`src/rtl/alu_sequencer.sv`:
```
// Register file and four-state operation sequencer that feeds an external 8-bit ALU.
// Operands are registered into the ALU inputs, then the ALU result and flags are captured one cycle later.
module alu_sequencer #(
  parameter int NREGS   = 8,
  parameter bit ZERO_R0 = 1'b1
) (
  input  logic       clk,
  input  logic       rst,
  input  logic       req_valid,
  output logic       req_ready,
  input  logic [2:0] req_op,
  input  logic [2:0] req_src_a,
  input  logic [2:0] req_src_b,
  input  logic [2:0] req_dst,
  input  logic       ld_valid,
  input  logic [2:0] ld_addr,
  input  logic [7:0] ld_data,
  output logic [7:0] alu_in_A,
  output logic [7:0] alu_in_B,
  output logic [2:0] alu_op,
  output logic       alu_enable_out,
  input  logic [7:0] alu_out,
  input  logic [3:0] alu_flags,
  output logic [3:0] flags_q,
  output logic       done,
  input  logic [2:0] dbg_addr,
  output logic [7:0] dbg_data
);

  localparam logic [2:0] OP_COMP = 3'b101;

  typedef enum logic [1:0] {IDLE, FETCH, EXEC, DONE} state_t;

  state_t     state;
  state_t     state_next;
  logic [7:0] rf [NREGS];
  logic [2:0] op_q;
  logic [2:0] src_a_q;
  logic [2:0] src_b_q;
  logic [2:0] dst_q;
  logic       wb_en;

  // r0 is hard-wired to zero when ZERO_R0 is set; addresses past NREGS hold nothing.
  function automatic logic live_reg(input logic [2:0] addr);
    return !(ZERO_R0 && addr == 3'd0) && (int'(addr) < NREGS);
  endfunction

  always_ff @(posedge clk) begin
    if (rst) state <= IDLE;
    else     state <= state_next;
  end

  always_comb begin
    state_next = state;
    case (state)
      IDLE:    if (req_valid) state_next = FETCH;
      FETCH:   state_next = EXEC;
      EXEC:    state_next = DONE;
      DONE:    state_next = IDLE;
      default: state_next = IDLE;
    endcase
  end

  always_comb begin
    req_ready      = (state == IDLE);
    alu_enable_out = (state == EXEC);
    done           = (state == DONE);
  end

  always_ff @(posedge clk) begin
    if (rst) begin
      op_q     <= '0;
      src_a_q  <= '0;
      src_b_q  <= '0;
      dst_q    <= '0;
      alu_in_A <= '0;
      alu_in_B <= '0;
      alu_op   <= '0;
      flags_q  <= '0;
    end else begin
      if (state == IDLE && req_valid) begin
        op_q    <= req_op;
        src_a_q <= req_src_a;
        src_b_q <= req_src_b;
        dst_q   <= req_dst;
      end
      if (state == FETCH) begin
        alu_in_A <= live_reg(src_a_q) ? rf[src_a_q] : 8'h00;
        alu_in_B <= live_reg(src_b_q) ? rf[src_b_q] : 8'h00;
        alu_op   <= op_q;
      end
      if (state == EXEC) flags_q <= alu_flags;
    end
  end

  assign wb_en = (state == EXEC) && (op_q != OP_COMP) && live_reg(dst_q);

  // The writeback assignment comes last so it wins over a same-edge load to the same register.
  always_ff @(posedge clk) begin
    if (rst) begin
      for (int i = 0; i < NREGS; i++) rf[i] <= '0;
    end else begin
      if (ld_valid && live_reg(ld_addr)) rf[ld_addr] <= ld_data;
      if (wb_en) rf[dst_q] <= alu_out;
    end
  end

  assign dbg_data = live_reg(dbg_addr) ? rf[dbg_addr] : 8'h00;

endmodule
```
`config.mk`:
```
export PLATFORM = ihp-sg13g2
export DESIGN_NAME = alu_sequencer
export DESIGN_NICKNAME = d
export VERILOG_FILES = /design/src/rtl/alu_sequencer.sv
export SDC_FILE = /design/constraint.sdc
export NUM_CORES = 1
export LEC_CHECK = 0
export BUFFER_PORTS_ARGS = -buffer_cell sg13g2_buf_4
export CORE_MARGIN = 24
export CORE_UTILIZATION = 55
export DETAILED_ROUTE_END_ITERATION = 16
export PLACE_DENSITY = 0.75
export SYNTH_ARGS = -nofsm -noshare
export SYNTH_HDL_FRONTEND = slang
export SYNTH_SLANG_ARGS = --single-unit
```
`constraint.sdc`:
```
create_clock -name clk -period 1.59 [get_ports clk]
set_input_delay 0.318 -clock clk [delete_from_list [all_inputs] [get_ports clk]]
set_output_delay 0.318 -clock clk [all_outputs]
set_load 0.02 [all_outputs]
```
`ihp-sg13g2_excerpts/config.mk`:
```
# Some lines of ihp-sg13g2/config.mk
# A value set with ?= is a default, which the design's own settings replace.
export DONT_USE_CELLS += \
sg13g2_lgcp_1 \
sg13g2_sighold \
sg13g2_slgcp_1 \
sg13g2_dfrbp_2
export MIN_ROUTING_LAYER    ?= Metal2
export MAX_ROUTING_LAYER    ?= Metal5
```
`ihp-sg13g2_excerpts/tech.lef`:
```
# Some lines of ihp-sg13g2/lef/sg13g2_tech.lef
LAYER Metal1
  TYPE ROUTING ;
  DIRECTION HORIZONTAL ;
  PITCH 0.42 ;
  WIDTH 0.16 ;
END Metal1
LAYER Metal2
  TYPE ROUTING ;
  DIRECTION VERTICAL ;
  PITCH 0.48 ;
  WIDTH 0.20 ;
END Metal2
LAYER Metal3
  TYPE ROUTING ;
  DIRECTION HORIZONTAL ;
  PITCH 0.42 ;
  WIDTH 0.20 ;
END Metal3
LAYER Metal4
  TYPE ROUTING ;
  DIRECTION VERTICAL ;
  PITCH 0.48 ;
  WIDTH 0.20 ;
END Metal4
LAYER Metal5
  TYPE ROUTING ;
  DIRECTION HORIZONTAL ;
  PITCH 0.42 ;
  WIDTH 0.20 ;
END Metal5
# Some lines of ihp-sg13g2/lef/sg13g2_stdcell.lef
SITE CoreSite
  CLASS CORE ;
  SIZE 0.48 BY 3.78 ;
END CoreSite
```
`ihp-sg13g2_excerpts/setRC.tcl`:
```
# Some lines of ihp-sg13g2/setRC.tcl
# kohm/um and pF/um, for estimates until the routed wires are extracted.
set_layer_rc -layer Metal2 -resistance 2.53519E-03 -capacitance 1.69121E-04
set_layer_rc -layer Metal3 -resistance 1.54329E-03 -capacitance 1.82832E-04
set_layer_rc -layer Metal4 -resistance 6.31424E-04 -capacitance 1.66454E-04
set_layer_rc -layer Metal5 -resistance 6.84051E-04 -capacitance 8.57431E-05
set_wire_rc -signal -resistance 2.07259E-03 -capacitance 1.73072E-04
set_wire_rc -clock -resistance 2.48603E-03 -capacitance 1.44812E-04
```
`ihp-sg13g2_excerpts/cells.lib`:
```
/* Parts of the Liberty data used for synthesis and timing (excerpt, values as in the source).
   Cells: for some kinds of gate, the type with the most total area after synthesis of run 1. Some
   cells of the worst setup path after layout of run 1 are included. Delay tables are given for some
   arcs of that path. Where several tables fit an arc's edges, the slowest sets its delay; tables
   that set no delay on this path are left out. The other tables are samples, cut to their first
   index points. Other cells, attributes and tables are omitted. */
/* ihp-sg13g2/lib/sg13g2_stdcell_typ_1p20V_25C.lib */
library (sg13g2_stdcell_typ_1p20V_25C) {
  delay_model : table_lookup;
  capacitive_load_unit (1,pf);
  leakage_power_unit : "1pW";
  time_unit : "1ns";
  voltage_unit : "1V";
  nom_temperature : 25;
  nom_voltage : 1.2;
  operating_conditions (sg13g2_stdcell_typ_1p20V_25C) {
    process : 1;
    temperature : 25;
    voltage : 1.2;
  }
  lu_table_template (TIMING_DELAY_7x7ds1) {
    variable_1 : input_net_transition;
    variable_2 : total_output_net_capacitance;
  }
  power_lut_template (passive_POWER_7x1ds1) {
    variable_1 : input_transition_time;
  }
  cell (sg13g2_a22oi_1) {
    area : 10.8486;
    pin (Y) {
      direction : "output";
      function : "!((A1*A2)+(B1*B2))";
      timing () {
        related_pin : "A2";
        timing_sense : negative_unate;
        timing_type : combinational;
        when : "(A1 * B1)";
        cell_fall (TIMING_DELAY_7x7ds1) {
          index_1 ("0.0186, 0.0966, 0.174, 0.3294, 0.6408, 1.263, 2.5074");
          index_2 ("0.001, 0.0234, 0.039, 0.0648, 0.108, 0.18, 0.3");
          values ( \
            "0.0483823, 0.143352, 0.207556, 0.313234, 0.489833, 0.783476, 1.27286", \
            "0.0785711, 0.180684, 0.24529, 0.35105, 0.527692, 0.821877, 1.31111", \
            "0.0991092, 0.213344, 0.280313, 0.387183, 0.563914, 0.857796, 1.34772", \
            "0.128457, 0.267354, 0.341973, 0.455268, 0.635353, 0.929886, 1.41931", \
            "0.169431, 0.35269, 0.443231, 0.572798, 0.768603, 1.07312, 1.56514", \
            "0.22376, 0.479604, 0.596449, 0.759849, 0.99071, 1.33081, 1.84813", \
            "0.296955, 0.653392, 0.818748, 1.03711, 1.3335, 1.7479, 2.33821" \
          );
        }
      }
    }
    pin (A1) {
      direction : "input";
      capacitance : 0.00310361;
    }
    pin (A2) {
      direction : "input";
      capacitance : 0.00309569;
    }
    pin (B1) {
      direction : "input";
      capacitance : 0.00303787;
    }
    pin (B2) {
      direction : "input";
      capacitance : 0.00301539;
    }
  }
  cell (sg13g2_dfrbpq_1) {
    area : 48.9888;
    cell_leakage_power : 510.516;
    pin (Q) {
      direction : "output";
      function : "IQ";
    }
    pin (CLK) {
      direction : "input";
      capacitance : 0.00276968;
      internal_power () {
        rise_power (passive_POWER_7x1ds1) {
          index_1 ("0.0186, 0.0966, 0.174");
          values ( \
            "0.0110468, 0.0106605, 0.0106869" \
          );
        }
      }
    }
    pin (D) {
      direction : "input";
      capacitance : 0.00141962;
    }
    pin (RESET_B) {
      direction : "input";
      capacitance : 0.00508666;
    }
    ff (IQ,IQN) {
      clear : "RESET_B'";
      clocked_on : "CLK";
      next_state : "D";
    }
  }
  cell (sg13g2_mux2_1) {
    area : 18.144;
    cell_leakage_power : 246.339;
    pin (X) {
      direction : "output";
      function : "(!S*A0)+(S*A1)";
      timing () {
        related_pin : "S";
        timing_sense : positive_unate;
        timing_type : combinational;
        when : "(!A0 * A1)";
        cell_rise (TIMING_DELAY_7x7ds1) {
          index_1 ("0.0186, 0.0966, 0.174, 0.3294, 0.6408, 1.263, 2.5074");
          index_2 ("0.001, 0.0234, 0.039, 0.0648, 0.108, 0.18, 0.3");
          values ( \
            "0.0808728, 0.150152, 0.193838, 0.265669, 0.385407, 0.584785, 0.916762", \
            "0.113414, 0.183284, 0.227079, 0.298858, 0.418772, 0.617998, 0.949924", \
            "0.136715, 0.207691, 0.251577, 0.32345, 0.443238, 0.642549, 0.974643", \
            "0.171314, 0.244714, 0.288712, 0.360701, 0.480434, 0.679789, 1.01169", \
            "0.219989, 0.299167, 0.343024, 0.41516, 0.53493, 0.734569, 1.06642", \
            "0.282658, 0.373902, 0.418993, 0.490737, 0.610973, 0.810027, 1.14211", \
            "0.36298, 0.472968, 0.520724, 0.594256, 0.714521, 0.914576, 1.24661" \
          );
        }
      }
    }
    pin (A0) {
      direction : "input";
      capacitance : 0.00278055;
    }
    pin (A1) {
      direction : "input";
      capacitance : 0.00288461;
    }
    pin (S) {
      direction : "input";
      capacitance : 0.00505031;
    }
  }
  cell (sg13g2_nor2b_1) {
    area : 9.072;
    cell_leakage_power : 130.258;
    pin (Y) {
      direction : "output";
      function : "!(A+!B_N)";
    }
    pin (A) {
      direction : "input";
      capacitance : 0.00292348;
    }
    pin (B_N) {
      direction : "input";
      capacitance : 0.00226593;
    }
  }
  cell (sg13g2_o21ai_1) {
    area : 9.072;
    pin (Y) {
      direction : "output";
      function : "!((A1+A2)*B1)";
      timing () {
        related_pin : "A2";
        timing_sense : negative_unate;
        timing_type : combinational;
        cell_rise (TIMING_DELAY_7x7ds1) {
          index_1 ("0.0186, 0.0966, 0.174, 0.3294, 0.6408, 1.263, 2.5074");
          index_2 ("0.001, 0.0234, 0.039, 0.0648, 0.108, 0.18, 0.3");
          values ( \
            "0.0584838, 0.216364, 0.323736, 0.501108, 0.797254, 1.29094, 2.11355", \
            "0.0878974, 0.251992, 0.359716, 0.537206, 0.834034, 1.32767, 2.1505", \
            "0.108542, 0.286795, 0.394957, 0.572486, 0.869307, 1.3633, 2.186", \
            "0.138326, 0.351492, 0.466028, 0.646014, 0.942668, 1.43697, 2.25916", \
            "0.182284, 0.454787, 0.590403, 0.787454, 1.09313, 1.58775, 2.4096", \
            "0.246029, 0.602823, 0.773941, 1.01491, 1.36082, 1.8818, 2.7062", \
            "0.341258, 0.812032, 1.03885, 1.34698, 1.78162, 2.39048, 3.28783" \
          );
        }
      }
    }
    pin (A1) {
      direction : "input";
      capacitance : 0.00337155;
    }
    pin (A2) {
      direction : "input";
      capacitance : 0.0033406;
    }
    pin (B1) {
      direction : "input";
      capacitance : 0.00320963;
    }
  }
}
```
# The excerpt's cells in the synthesized netlist of run 1

Cells by type:

| cell                          | number | area of all instances (um2) |
|---|---|---|
| dfrbpq_1                      | 99     | 4849.9 |
| mux2_1                        | 136    | 2467.6 |
| nor2b_1                       | 77     | 698.5 |
| a22oi_1                       | 8      | 86.8 |
| o21ai_1                       | 8      | 72.6 |
| types not in the excerpt (19) | 245    | 2972.0 |
| all cells                     | 573    | 11147.4 |

# Slew, load and delay along the final worst setup path of run 1

Extracted parasitics: loads include the wires, and delays are computed at the effective capacitance, not at the whole load.

Path kind: input to output
Input arrival: 0.3180 ns

Arc by arc:

| cell    | timing arc | edge in and out | input wire delay (ns) | input transition (ns) | fanout | load (pF) | cell delay (ns) |
|---|---|---|---|---|---|---|---|
| buf_4   | A -> X     | rise -> rise    | 0.0003                | 0.0005                | 6      | 0.0302    | 0.0848 |
| buf_1   | A -> X     | rise -> rise    | 0.0005                | 0.0447                | 8      | 0.0598    | 0.2272 |
| mux2_1  | S -> X     | rise -> rise    | 0.0015                | 0.2477                | 1      | 0.0078    | 0.1752 |
| a22oi_1 | A2 -> Y    | rise -> fall    | 0.0001                | 0.0501                | 1      | 0.0085    | 0.0931 |
| o21ai_1 | A2 -> Y    | fall -> rise    | 0.0001                | 0.1041                | 1      | 0.0095    | 0.1528 |
| buf_4   | A -> X     | rise -> rise    | 0.0002                | 0.1329                | 1      | 0.0234    | 0.1451 |

Arrival: 1.1992 ns
Required time: 1.2720 ns
Setup slack: 0.0728 ns

==> results of run 1 <==
==> where the power goes <==
| part | internal, mW | switching, mW |
|---|---|---|
| clock | 1.53 | 0.780 |
| sequential | 3.47 | 0.0595 |
| combinational | 0.281 | 0.237 |
==> worst max-delay path, delay by kind of cell <==
kind	cells	cell delay, ps
AOI/OAI and AO/OA	2	240
buffers and inverters	3	460
muxes	1	180
==> cell type report <==
type	instances	area, sq um	share of cell area, %
Timing Repair Buffer	127	1500	11.0
Tie cell	99	719	5.29
Clock inverter	13	70.8	0.521
Sequential cell	99	4850	35.7
Multi-Input combinational cell	405	5680	41.9
Inverter	2	10.9	0.0802
Clock buffer	17	749	5.52
==> what timing repair did <==
action | in CTS | in global routing
gates resized for setup | 0 | 1
setup endpoints to repair | 0 | 1
hold buffers | 0 | 0
==> flip-flops by register name, indices dropped and copies added, names as in the netlist, named ones only <==
name,count
rf,56
alu_op,3
state,2
src_a_q,3
alu_in_B,8
flags_q,4
src_b_q,3
dst_q,3
alu_in_A,8
op_q,3
==> cells in the mapped netlist (all sizes together), types with 8 or more instances <==
cell type and count:
nor2 13, mux4 24, a22oi 8, buf 66, nand2 49, dfrbpq 99, o21ai 8, a21o 16
nor2b 77, nor3 21, a221oi 16, mux2 136, a21oi 20
==> kinds of logic after synthesis <==
group | Yosys count
buffers and inverters | 68
muxes | 160
DFF | 99
other | 1
AOI/OAI and AO/OA | 68
and+or+nand+nor | 177
==> worst paths after layout <==
check | startpoint | endpoint | cells past startpoint
worst max-delay path | dbg_addr[0] | dbg_data[6] | 6
worst min-delay path | alu_flags[1] | flags_q[1]$_SDFFE_PP0P_ | 3
worst max register to register | register | alu_in_B[1]$_SDFFE_PP0P_ | 5
worst min register to register | flags_q[1]$_SDFFE_PP0P_ | flags_q[1]$_SDFFE_PP0P_ | 2
==> layer usage <==
metal	part of all wire, %	GRT usage (%)
Metal2	50	21.2
Metal3	46	14.5
Metal4	3.2	0.0246
Metal5	0	0
==> summary.md, run 1 <==
| Metric | Value |
|---|---|
| Outcome | `finished with violations` |
| Violated checks | `max-fanout violations` |
| CTS root buffer | `buf_8` |
| Die width | `about 190 microns` |
| Sequential area share after synthesis | `a little over two fifths` |
| Vias per cell | `6.15` |
| Most common cell after layout, fill and taps aside | `mux2_1` |
| Clock Sinks | `roughly 100` |
| Core ar. | `between 15000 and 20000 sq um` |
| Synth Instances | `around 570` |
| DRT antenna net count | `0` |
| Fillcell total | `roughly 920` |
| DRT Pass-1 Iters | `5` |
| Postcts setup bufs | `0` |
| Total gr overflow | `0` |
| Final nets | `between 700 and 800` |
| GP Congestion | `0.511` |
| Simple-gate portion of the synthesized area | `~14%` |
| RSZ-0062 raised after global routing | `false` |
| Initial antenna violation count | `0` |
| Most common flop cell mapped by yosys | `dfrbpq_1` |
| Tcrit/Tclk final | `between 90 and 100%` |
| Place WS | `~85 ps` |
| Mux cell area share after synthesis | `30.3%` |
| Metal2 wire length | `approximately 12000 microns` |
| DP Area | `around 13000 sq um` |
| Compound-Gate Fraction of Synth Area | `between 6 and 7%` |
| GRT Resource Usage Total | `under 10%` |
| Fin area | `between 10000 and 15000 sq um` |
| Routed length on Metal4 | `744 microns` |
| Clk_skew | `between 6 and 7 ps` |
| Metal3 Wirelength | `approximately 11000 microns` |
| Startpoint types | `primary input` |
| CTS buffer count | `17` |
| Most frequent cells in the layout | `mux2_1 (136), dfrbpq_1 (99), tiehi (99)` |
| Setup crit end kind | `output pin` |
| CP max-delay cell | `buf_1` |
| Non-filler instance count after layout | `762` |
| CTS tree | `built` |
| Max Freq | `0.659 GHz` |
| Worst R2R Setup Slack | `380 ps` |
| Total power | `about 6.4 mW` |
| Clk Latency, worst-skew pair | `300 ps` |
| Leak Pwr | `just under 500 nW` |
| Die Y-Extent | `between 150 and 200 microns` |
| Setup_tns | `0 ps` |
| DRT Wirelength | `around 23000 microns` |
| Slew @ Worst Pin | `between 300 and 400 ps` |
| Starting DRT DRC Count | `326` |
| Diodes inserted | `0` |
| Setup-failing EPs final | `0` |
| Port buffer count | `75` |
| Final min period | `between 1500 and 2000 ps` |
| Synth warn | `1` |
| Number of global-route vias before repair | `4900` |
| P per Cell Area | `468 nW/um^2` |
| Via count | `4683` |
| Clk pin slew, worst setup/hold paths | `about 30 ps` |
| Tap Count | `0` |
| # rows | `37` |
| Residual DRC count | `0` |
| Worst min path class | `primary input to register` |
| Wire length per cell | `between 30 and 40 microns` |
| Peak VDD IR | `roughly 6.8 mV` |
| Avg Cell Area, Syn | `19.5 sq um` |
| # IOs | `76` |
| XOR/XNOR share of the synthesized area | `0%` |
| Synth area leaders | `dfrbpq_1 (44%), mux2_1 (22%), mux4_1 (8.2%)` |
| Yosys cell types | `24` |
| CP cell instances | `buf_4 -> buf_1 -> mux2_1 -> a22oi_1 -> o21ai_1 -> buf_4` |
| PnR worst setup slack | `just over 70 ps` |
| Die footprint | `between 30000 and 40000 sq um` |
| Synth-to-Final Area Change | `21.8%` |
| CP Data Arrival Time | `between 1000 and 1500 ps` |
| MaxCap Viol Count | `0` |
| Crit Path Max Fanout | `8` |
| Final Util | `around two thirds` |
| Max_slew headroom | `a little under nine tenths` |
| Final Hold Slack | `around 190 ps` |
| Final Hold Viols | `0` |
| Crit path largest cell delay | `230 ps` |
| CP dominant cell by count | `buf_4` |
| # placed instances | `roughly 730` |
| Area leader, netlist | `dfrbpq_1` |
| Post-detail-place hpwl | `~18000 microns` |
| Post-synthesis cell area | `11100 sq um` |
| Global-route wire length before repair | `about 36000 microns` |
| Largest family of logic cells by synthesized area | `multiplexers` |
| Max-fanout violation count | `1` |
| Fraction of layout cells with a size suffix above 1 | `about 15%` |
| Final count of pins violating max slew | `0` |
| Share of the synthesized area in the top cell type | `43.5%` |
| WS Path Type | `primary input to output pin` |
| Clock Path Buffers | `2` |
| Critical path required time | `1270 ps` |
| Seq cells post-synth | `99` |
| Initial Util | `a little under three fifths` |
| Largest net degree at the start of global routing | `17` |
| H-Tree Depth | `4` |
Power figures use the tool's default switching activity.
==> inputs of run 2 (changes only) <==
ABC_AREA = 1   (was not set)
PLACE_DENSITY = 0.74   (was 0.75)
==> run 2 against run 1 <==
Effect of this change:
- the run still ends with max-fanout violations unresolved
- via count grew 56%
- critical path depth up 1
- sequential cell count stayed put
- die area grew 10%
- maximum frequency is 0.26% higher
- synthesized cell count is 85% higher
- wire length rose by 38%
==> summary.md, run 2 <==
| Metric | Value |
|---|---|
| Number of global-route vias before repair | `7069 (was 4900)` |
| Core ar. | `22400 sq um (was 19900 sq um)` |
| Die footprint | `40000 sq um (was 36200 sq um)` |
| Largest Register | `rf (unchanged)` |
| Die width | `200 microns (was 190 microns)` |
| Synth-to-Final Area Change | `19.3% (was 21.8%)` |
| CP Data Arrival Time | `1200 ps (about the same)` |
| Global-route wire length before repair | `48700 microns (was 35700 microns)` |
| DRT Wirelength | `32200 microns (was 23300 microns)` |
| Die Y-Extent | `200 microns (was 190 microns)` |
| Starting DRT DRC Count | `520 (was 326)` |
| Violated checks | `max-fanout violations (unchanged)` |
| CTS resizes | `0 (unchanged)` |
| Yosys cell types | `23 (was 24)` |
| CTS tree | `built (unchanged)` |
| Avg Cell Area, Syn | `12.0 sq um (was 19.5 sq um)` |
| Post-detail-place hpwl | `25200 microns (was 17900 microns)` |
| Slew @ Worst Pin | `316 ps (was 373 ps)` |
| Clk Latency, worst-skew pair | `300 ps (about the same)` |
| Most common flop cell mapped by yosys | `dfrbpq_1 (unchanged)` |
| Peak VDD IR | `46.9 mV (was 6.77 mV)` |
| Post-synth top cells | `nand2_1 (294), nor2_1 (146), nand3_1 (113) (was mux2_1 (136), dfrbpq_1 (99), nor2b_1 (77))` |
| Biggest regs | `rf (56), alu_in_A (8), alu_in_B (8) (unchanged)` |
| Synth Instances | `1059 (was 573)` |
| CTS buffer count | `17 (unchanged)` |
| Max Freq | `0.661 GHz (was 0.659 GHz)` |
| Diodes inserted | `0 (unchanged)` |
| Synth warn | `1 (unchanged)` |
| Largest register FFs | `56 (unchanged)` |
| Tap Count | `0 (unchanged)` |
| # IOs | `76 (unchanged)` |
| Outcome | `finished with violations (unchanged)` |
| RSZ-0062 raised after global routing | `false (unchanged)` |
| Final Util | `67.8% (was 68.3%)` |
| Most frequent cells in the layout | `nand2_1 (294), nor2_1 (146), nand3_1 (113) (was mux2_1 (136), dfrbpq_1 (99), tiehi (99))` |
| MaxCap Viol Count | `0 (unchanged)` |
| Clock Sinks | `99 (unchanged)` |
| Total gr overflow | `0 (unchanged)` |
| Residual DRC count | `0 (unchanged)` |
| Worst min path class | `primary input to register (unchanged)` |
| Wire length per cell | `25.3 microns (was 30.6 microns)` |
| GRT Resource Usage Total | `10.9% (was 8.76%)` |
| Synth area leaders | `dfrbpq_1 (38%), nand2_1 (17%), nor2_1 (8.3%) (was dfrbpq_1 (44%), mux2_1 (22%), mux4_1 (8.2%))` |
| Setup_tns | `0 ps (unchanged)` |
| Final count of pins violating max slew | `0 (unchanged)` |
| Fraction of layout cells with a size suffix above 1 | `11.0% (was 14.6%)` |
| Setup-failing EPs final | `0 (unchanged)` |
| Max_slew headroom | `87.4% (was 85.1%)` |
| CTS root buffer | `buf_8 (unchanged)` |
| Startpoint types | `primary input (unchanged)` |
| Setup crit end kind | `output pin (unchanged)` |
| Crit Path Max Fanout | `6 (was 8)` |
| Initial Util | `56.8% (was 56.1%)` |
| Non-filler instance count after layout | `1275 (was 762)` |
| Cell with the most instances after synthesis | `nand2_1 (was mux2_1)` |
| CP cell instances | `buf_4 -> nor2_1 -> buf_1 -> a22oi_1 -> a21oi_1 -> nand2b_1 -> buf_4 (was buf_4 -> buf_1 -> mux2_1 -> a22oi_1 -> o21ai_1 -> buf_4)` |
| Postcts setup bufs | `0 (unchanged)` |
| # rows | `39 (was 37)` |
| # placed instances | `1245 (was 732)` |
| WS Path Type | `primary input to output pin (unchanged)` |
| Crit path largest cell delay | `230 ps (about the same)` |
| Post-CTS Hold Fix Bufs | `0 (unchanged)` |
| Port buffer count | `75 (unchanged)` |
| Via count | `7323 (was 4683)` |
| Multi-input gate area | `6560 sq um (was 5680 sq um)` |
| Final Hold Viols | `0 (unchanged)` |
| Vias per cell | `5.74 (was 6.15)` |
| Place WS | `89.8 ps (was 85.2 ps)` |
| P per Cell Area | `438 nW/um^2 (was 468 nW/um^2)` |
| Final min period | `1510 ps (was 1520 ps)` |
| Critical path required time | `1270 ps (about the same)` |
| Largest net degree at the start of global routing | `17 (unchanged)` |
| DRT antenna net count | `0 (unchanged)` |
| Sequential Area | `4850 sq um (unchanged)` |
| PnR worst setup slack | `76.7 ps (was 72.8 ps)` |
| CP max-delay cell | `nor2_1 (was buf_1)` |
| Tcrit/Tclk final | `95.2% (was 95.4%)` |
| Max-fanout violation count | `1 (unchanged)` |
| Fillcell total | `1235 (was 918)` |
| Final nets | `1306 (was 793)` |
| Sequential area share after synthesis | `38.2% (was 43.5%)` |
| DRT Pass-1 Iters | `5 (unchanged)` |
| Clk pin slew, worst setup/hold paths | `30 ps (about the same)` |
| Initial antenna violation count | `0 (unchanged)` |
| Seq cells post-synth | `99 (unchanged)` |
| Area leader, netlist | `dfrbpq_1 (unchanged)` |
| CP dominant cell by count | `buf_4 (unchanged)` |
| Clock Path Buffers | `2 (unchanged)` |
| GP Congestion | `0.555 (was 0.511)` |
| Final Hold Slack | `196 ps (was 186 ps)` |
| Clk_skew | `11.8 ps (was 6.05 ps)` |
| Post-synthesis cell area | `12700 sq um (was 11100 sq um)` |
| Share of the synthesized area in the top cell type | `38.2% (was 43.5%)` |
| Leak Pwr | `510 nW (was 482 nW)` |
| Most common cell after layout, fill and taps aside | `nand2_1 (was mux2_1)` |
| H-Tree Depth | `4 (unchanged)` |
run 2: cell types whose count changed after synthesis, moves of 13 or more:
cell | previous run | this run
nand2_1 | 49 | 294
mux2_1 | 136 | 0
nor2_1 | 12 | 146
nand3_1 | 0 | 113
inv_1 | 2 | 86
a21oi_1 | 20 | 74
nor2b_1 | 77 | 33
o21ai_1 | 8 | 42
mux4_1 | 24 | 0
nor2_2 | 1 | 23
a21o_1 | 16 | 0
a221oi_1 | 16 | 0
nor3_1 | 21 | 34
run 2: power by group:
| group | internal [mW] | total (mW) | switching (mW) |
|---|---|---|---|
| Sequential | 3.51 | 3.56 | 0.0555 |
| Clock | 1.53 | 2.32 | 0.785 |
| Combinational | 0.271 | 0.756 | 0.485 |
| Total | 5.31 | 6.63 | 1.33 |
run 2: layout make-up:
class                           instances  share of cell area (%)
Multi-Input combinational cell        800                    43.3
Tie cell                               99                    4.74
Timing Repair Buffer                  151                    10.9
Inverter                               96                    3.69
Sequential cell                        99                    32.0
Clock buffer                           17                    4.94
Clock inverter                         13                   0.467
run 2: cell families (layout without fill, tap and decap cells):
kind of cell / after synthesis / after routing / share of synthesized area, %
flops: 99 / 99 / 38.2
simple gates: 676 / 676 / 42.7
compound gates: 124 / 124 / 8.96
buf+inv: 159 / 277 / 10.1
other cells: 1 / 99 / 0.0571
run 2: path summary, 6_finish.rpt:
kind	startpoint	endpoint	slack, ps	cells past startpoint
hold reg to reg	flags_q[3]$_SDFFE_PP0P_	flags_q[3]$_SDFFE_PP0P_	290	2
setup / recovery	dbg_addr[2]	dbg_data[0]	80	7
hold / removal	req_valid	state[0]$_SDFFE_PP0P_	200	3
setup reg to reg	state[1]$_SDFFE_PP0P_	rf[4][1]$_DFFE_PP_	210	9
run 2: through the flow:
stage	total power, mW	cell area, sq um
after global placement	4.32	14300
after detailed placement	4.33	14300
final	6.63	15200
after global routing	6.84	15200
after floorplan	4.07	13400
after CTS	6.65	15200
run 2: per-layer routing:
layer	GRT usage [%]	wire length, microns	vias up
Metal4	0.245	2000	6
Metal5	0	24	-
Metal1	-	-	3765
Metal2	26.8	15700	3242
Metal3	17.5	14500	310
run 2: worst max-delay path, delay by kind of cell:
kind | cells | cell delay, ps
compound gates | 2 | 170
simple gates | 2 | 340
buf+inv | 3 | 360
==> inputs of run 3 (changes only) <==
CORE_UTILIZATION = 65   (was 55)
PLACE_DENSITY = 0.86   (was 0.74)
==> run 3 against run 2 <==
Effect of this change:
- setup slack got worse by 21 ps
- sequential share of layout area barely moved
- maximum frequency fell by 1.4%
- clock skew barely moved
- highest routed layer unchanged
- register-to-register slack got worse by 70 ps
- first-iteration DRC count rose by 30%
- the flow still finishes with violations (max-fanout violations)
- sequential cell count did not move
- clock-buffer cell count did not move
- clock power barely moved
- wire length fell by 1.6%
==> summary.md, run 3 (synthesis results as in run 2) <==
| Metric | Value |
|---|---|
| Outcome | `finished with violations (unchanged)` |
| Violated checks | `max-fanout violations (unchanged)` |
| Wire length per cell | `24.9 microns (was 25.3 microns)` |
| CTS root buffer | `buf_8 (unchanged)` |
| Via count | `7531 (was 7323)` |
| Residual DRC count | `0 (unchanged)` |
| Leak Pwr | `319 nW (was 510 nW)` |
| Fraction of layout cells with a size suffix above 1 | `11.0% (about the same)` |
| RSZ-0062 raised after global routing | `false (unchanged)` |
| Most common cell after layout, fill and taps aside | `nand2_1 (unchanged)` |
| Biggest regs | `rf (56), alu_in_A (8), alu_in_B (8) (unchanged)` |
| Setup_tns | `0 ps (unchanged)` |
| Routed length on Metal4 | `2990 microns (was 2000 microns)` |
| CTS resizes | `0 (unchanged)` |
| CP Data Arrival Time | `1220 ps (was 1200 ps)` |
| P_sw | `1.31 mW (was 1.33 mW)` |
| Largest Register | `rf (unchanged)` |
| Clk pin slew, worst setup/hold paths | `30 ps (about the same)` |
| Global-route wire length before repair | `48700 microns (about the same)` |
| H-Tree Depth | `4 (unchanged)` |
| Worst R2R Setup Slack | `140 ps (was 210 ps)` |
| FF-to-FF End | `rf[6][0]$_DFFE_PP_ (was rf[4][1]$_DFFE_PP_)` |
| Max Freq | `0.652 GHz (was 0.661 GHz)` |
| Starting DRT DRC Count | `678 (was 520)` |
| Critical path depth in cells | `8 (was 7)` |
| Port buffer count | `75 (unchanged)` |
| Post-CTS Hold Fix Bufs | `0 (unchanged)` |
| Multi-input gate area | `6560 sq um (unchanged)` |
| Total power | `6.62 mW (was 6.63 mW)` |
| Die footprint | `35300 sq um (was 40000 sq um)` |
| Total gr overflow | `0 (unchanged)` |
| WS Path Type | `primary input to output pin (unchanged)` |
| GRT Resource Usage Total | `12.0% (was 10.9%)` |
| Setup-failing EPs final | `0 (unchanged)` |
| Reg2reg path depth | `9 (unchanged)` |
| Clock Sinks | `99 (unchanged)` |
| Crit Path Max Fanout | `8 (was 6)` |
| Tap Count | `0 (unchanged)` |
| Sequential power share | `53.9% (was 53.7%)` |
| Comb power frac | `11.3% (was 11.4%)` |
| # placed instances | `1244 (was 1245)` |
| Max-fanout violation count | `1 (unchanged)` |
| MaxCap Viol Count | `0 (unchanged)` |
| Largest net degree at the start of global routing | `17 (unchanged)` |
| Startpoint types | `primary input (unchanged)` |
| Largest register FFs | `56 (unchanged)` |
| Core ar. | `19000 sq um (was 22400 sq um)` |
| Final min period | `1530 ps (was 1510 ps)` |
| Metal3 Wirelength | `13900 microns (was 14500 microns)` |
| Max_slew headroom | `86.2% (was 87.4%)` |
| Bufs and invs on worst path | `4 (was 3)` |
| CP cell instances | `buf_4 -> inv_1 -> buf_1 -> a21oi_1 -> o21ai_1 -> a21oi_1 -> nand2b_1 -> buf_4 (was buf_4 -> nor2_1 -> buf_1 -> a22oi_1 -> a21oi_1 -> nand2b_1 -> buf_4)` |
| Int Power | `5.31 mW (about the same)` |
| Slew @ Worst Pin | `345 ps (was 316 ps)` |
| Hold Crit Endpoint | `op_q[1]$_SDFFE_PP0P_ (was state[0]$_SDFFE_PP0P_)` |
| Clock Path Buffers | `2 (unchanged)` |
| # rows | `36 (was 39)` |
| Final Hold Viols | `0 (unchanged)` |
| Non-filler instance count after layout | `1274 (was 1275)` |
| Tcrit/Tclk final | `96.5% (was 95.2%)` |
| Critical path required time | `1270 ps (about the same)` |
| Synth-to-Final Area Change | `19.2% (was 19.3%)` |
| Metal2 wire length | `14700 microns (was 15700 microns)` |
| Final count of pins violating max slew | `0 (unchanged)` |
| Postcts setup bufs | `0 (unchanged)` |
| Clk Latency, worst-skew pair | `300 ps (about the same)` |
| Top cell family by delay on the critical path | `buffers and inverters (unchanged)` |
| Post-detail-place hpwl | `24600 microns (was 25200 microns)` |
| PnR worst setup slack | `55.5 ps (was 76.7 ps)` |
| Setup crit end kind | `output pin (unchanged)` |
| WHS Path Cells | `3 (unchanged)` |
| Die width | `188 microns (was 200 microns)` |
| P per Cell Area | `437 nW/um^2 (was 438 nW/um^2)` |
| CTS buffer count | `17 (unchanged)` |
| R2r startpoint | `state[1]$_SDFFE_PP0P_ (unchanged)` |
| Worst Hold Launch | `req_op[1] (was req_valid)` |
| Die Y-Extent | `188 microns (was 200 microns)` |
| Place WS | `148 ps (was 89.8 ps)` |
| Clk_skew | `12.2 ps (was 11.8 ps)` |
| Crit path largest cell delay | `170 ps (was 230 ps)` |
| DRT Wirelength | `31700 microns (was 32200 microns)` |
| Diodes inserted | `0 (unchanged)` |
| GP Congestion | `0.561 (was 0.555)` |
| Fillcell total | `898 (was 1235)` |
| CP max-delay cell | `buf_1 (was nor2_1)` |
| DRT Pass-1 Iters | `5 (unchanged)` |
| # IOs | `76 (unchanged)` |
| Clock share of power | `34.9% (about the same)` |
| Final Hold Slack | `221 ps (was 196 ps)` |
| DRT antenna net count | `0 (unchanged)` |
| CTS tree | `built (unchanged)` |
| Number of global-route vias before repair | `7025 (was 7069)` |
| Peak VDD IR | `8.87 mV (was 46.9 mV)` |
| Sequential Area | `4850 sq um (unchanged)` |
| Vias per cell | `5.91 (was 5.74)` |
| Net Sw Frac | `19.8% (was 20.0%)` |
| Initial Util | `66.9% (was 56.8%)` |
| Most frequent cells in the layout | `nand2_1 (294), nor2_1 (146), nand3_1 (113) (unchanged)` |
| Worst min path class | `primary input to register (unchanged)` |
| Final nets | `1305 (was 1306)` |
| Initial antenna violation count | `0 (unchanged)` |
## run 3: changes by cell type in the layout (fill, tap and decap cells not counted)
cell	before	now
buf_2	1	2
buf_4	76	75
buf_1	74	73
## run 3: worst min-delay path, stage by stage
cell	delay, ps
buf_4	60
o21ai_1	80
a21oi_1	30
## run 3: metrics by stage
stage / util [%] / instance area, sq um
2_1_floorplan: - / 13400
3_3_place_gp: 75.4 / 14300
3_5_place_dp: 75.4 / 14300
4_1_cts: 79.7 / 15100
5_1_grt: 79.7 / 15100
6_report: 79.7 / 15100
## run 3: area by class of cell
| class | instances | share of cell area, % |
|---|---|---|
| Multi-Input combinational cell | 800 | 43.3 |
| Sequential cell | 99 | 32.0 |
| Timing Repair Buffer | 150 | 10.8 |
| Clock buffer | 17 | 4.95 |
| Tie cell | 99 | 4.74 |
| Inverter | 96 | 3.69 |
| Clock inverter | 13 | 0.467 |
## run 3: power groups by stage
stage,clock [mW],combinational (mW),sequential (mW)
after floorplan,0,0.488,3.58
after global routing,2.43,0.821,3.57
after detailed placement,0,0.720,3.59
final,2.31,0.745,3.56
after global placement,0,0.709,3.59
after CTS,2.33,0.728,3.56
## run 3: metal layers
layer	GRT usage (%)	share of wire, %
Metal2	30.0	46
Metal3	18.5	44
Metal4	0.909	9.4
Metal5	0	0.38
## run 3: worst max-delay path by stage
stage | start | to | slack [ps]
after floorplan | dbg_addr[2] | dbg_data[0] | 300
after global placement | dbg_addr[2] | dbg_data[0] | 180
after detailed placement | dbg_addr[2] | dbg_data[3] | 150
after CTS | dbg_addr[0] | dbg_data[7] | 100
after global routing | dbg_addr[0] | dbg_data[7] | 20
final | dbg_addr[0] | dbg_data[7] | 60
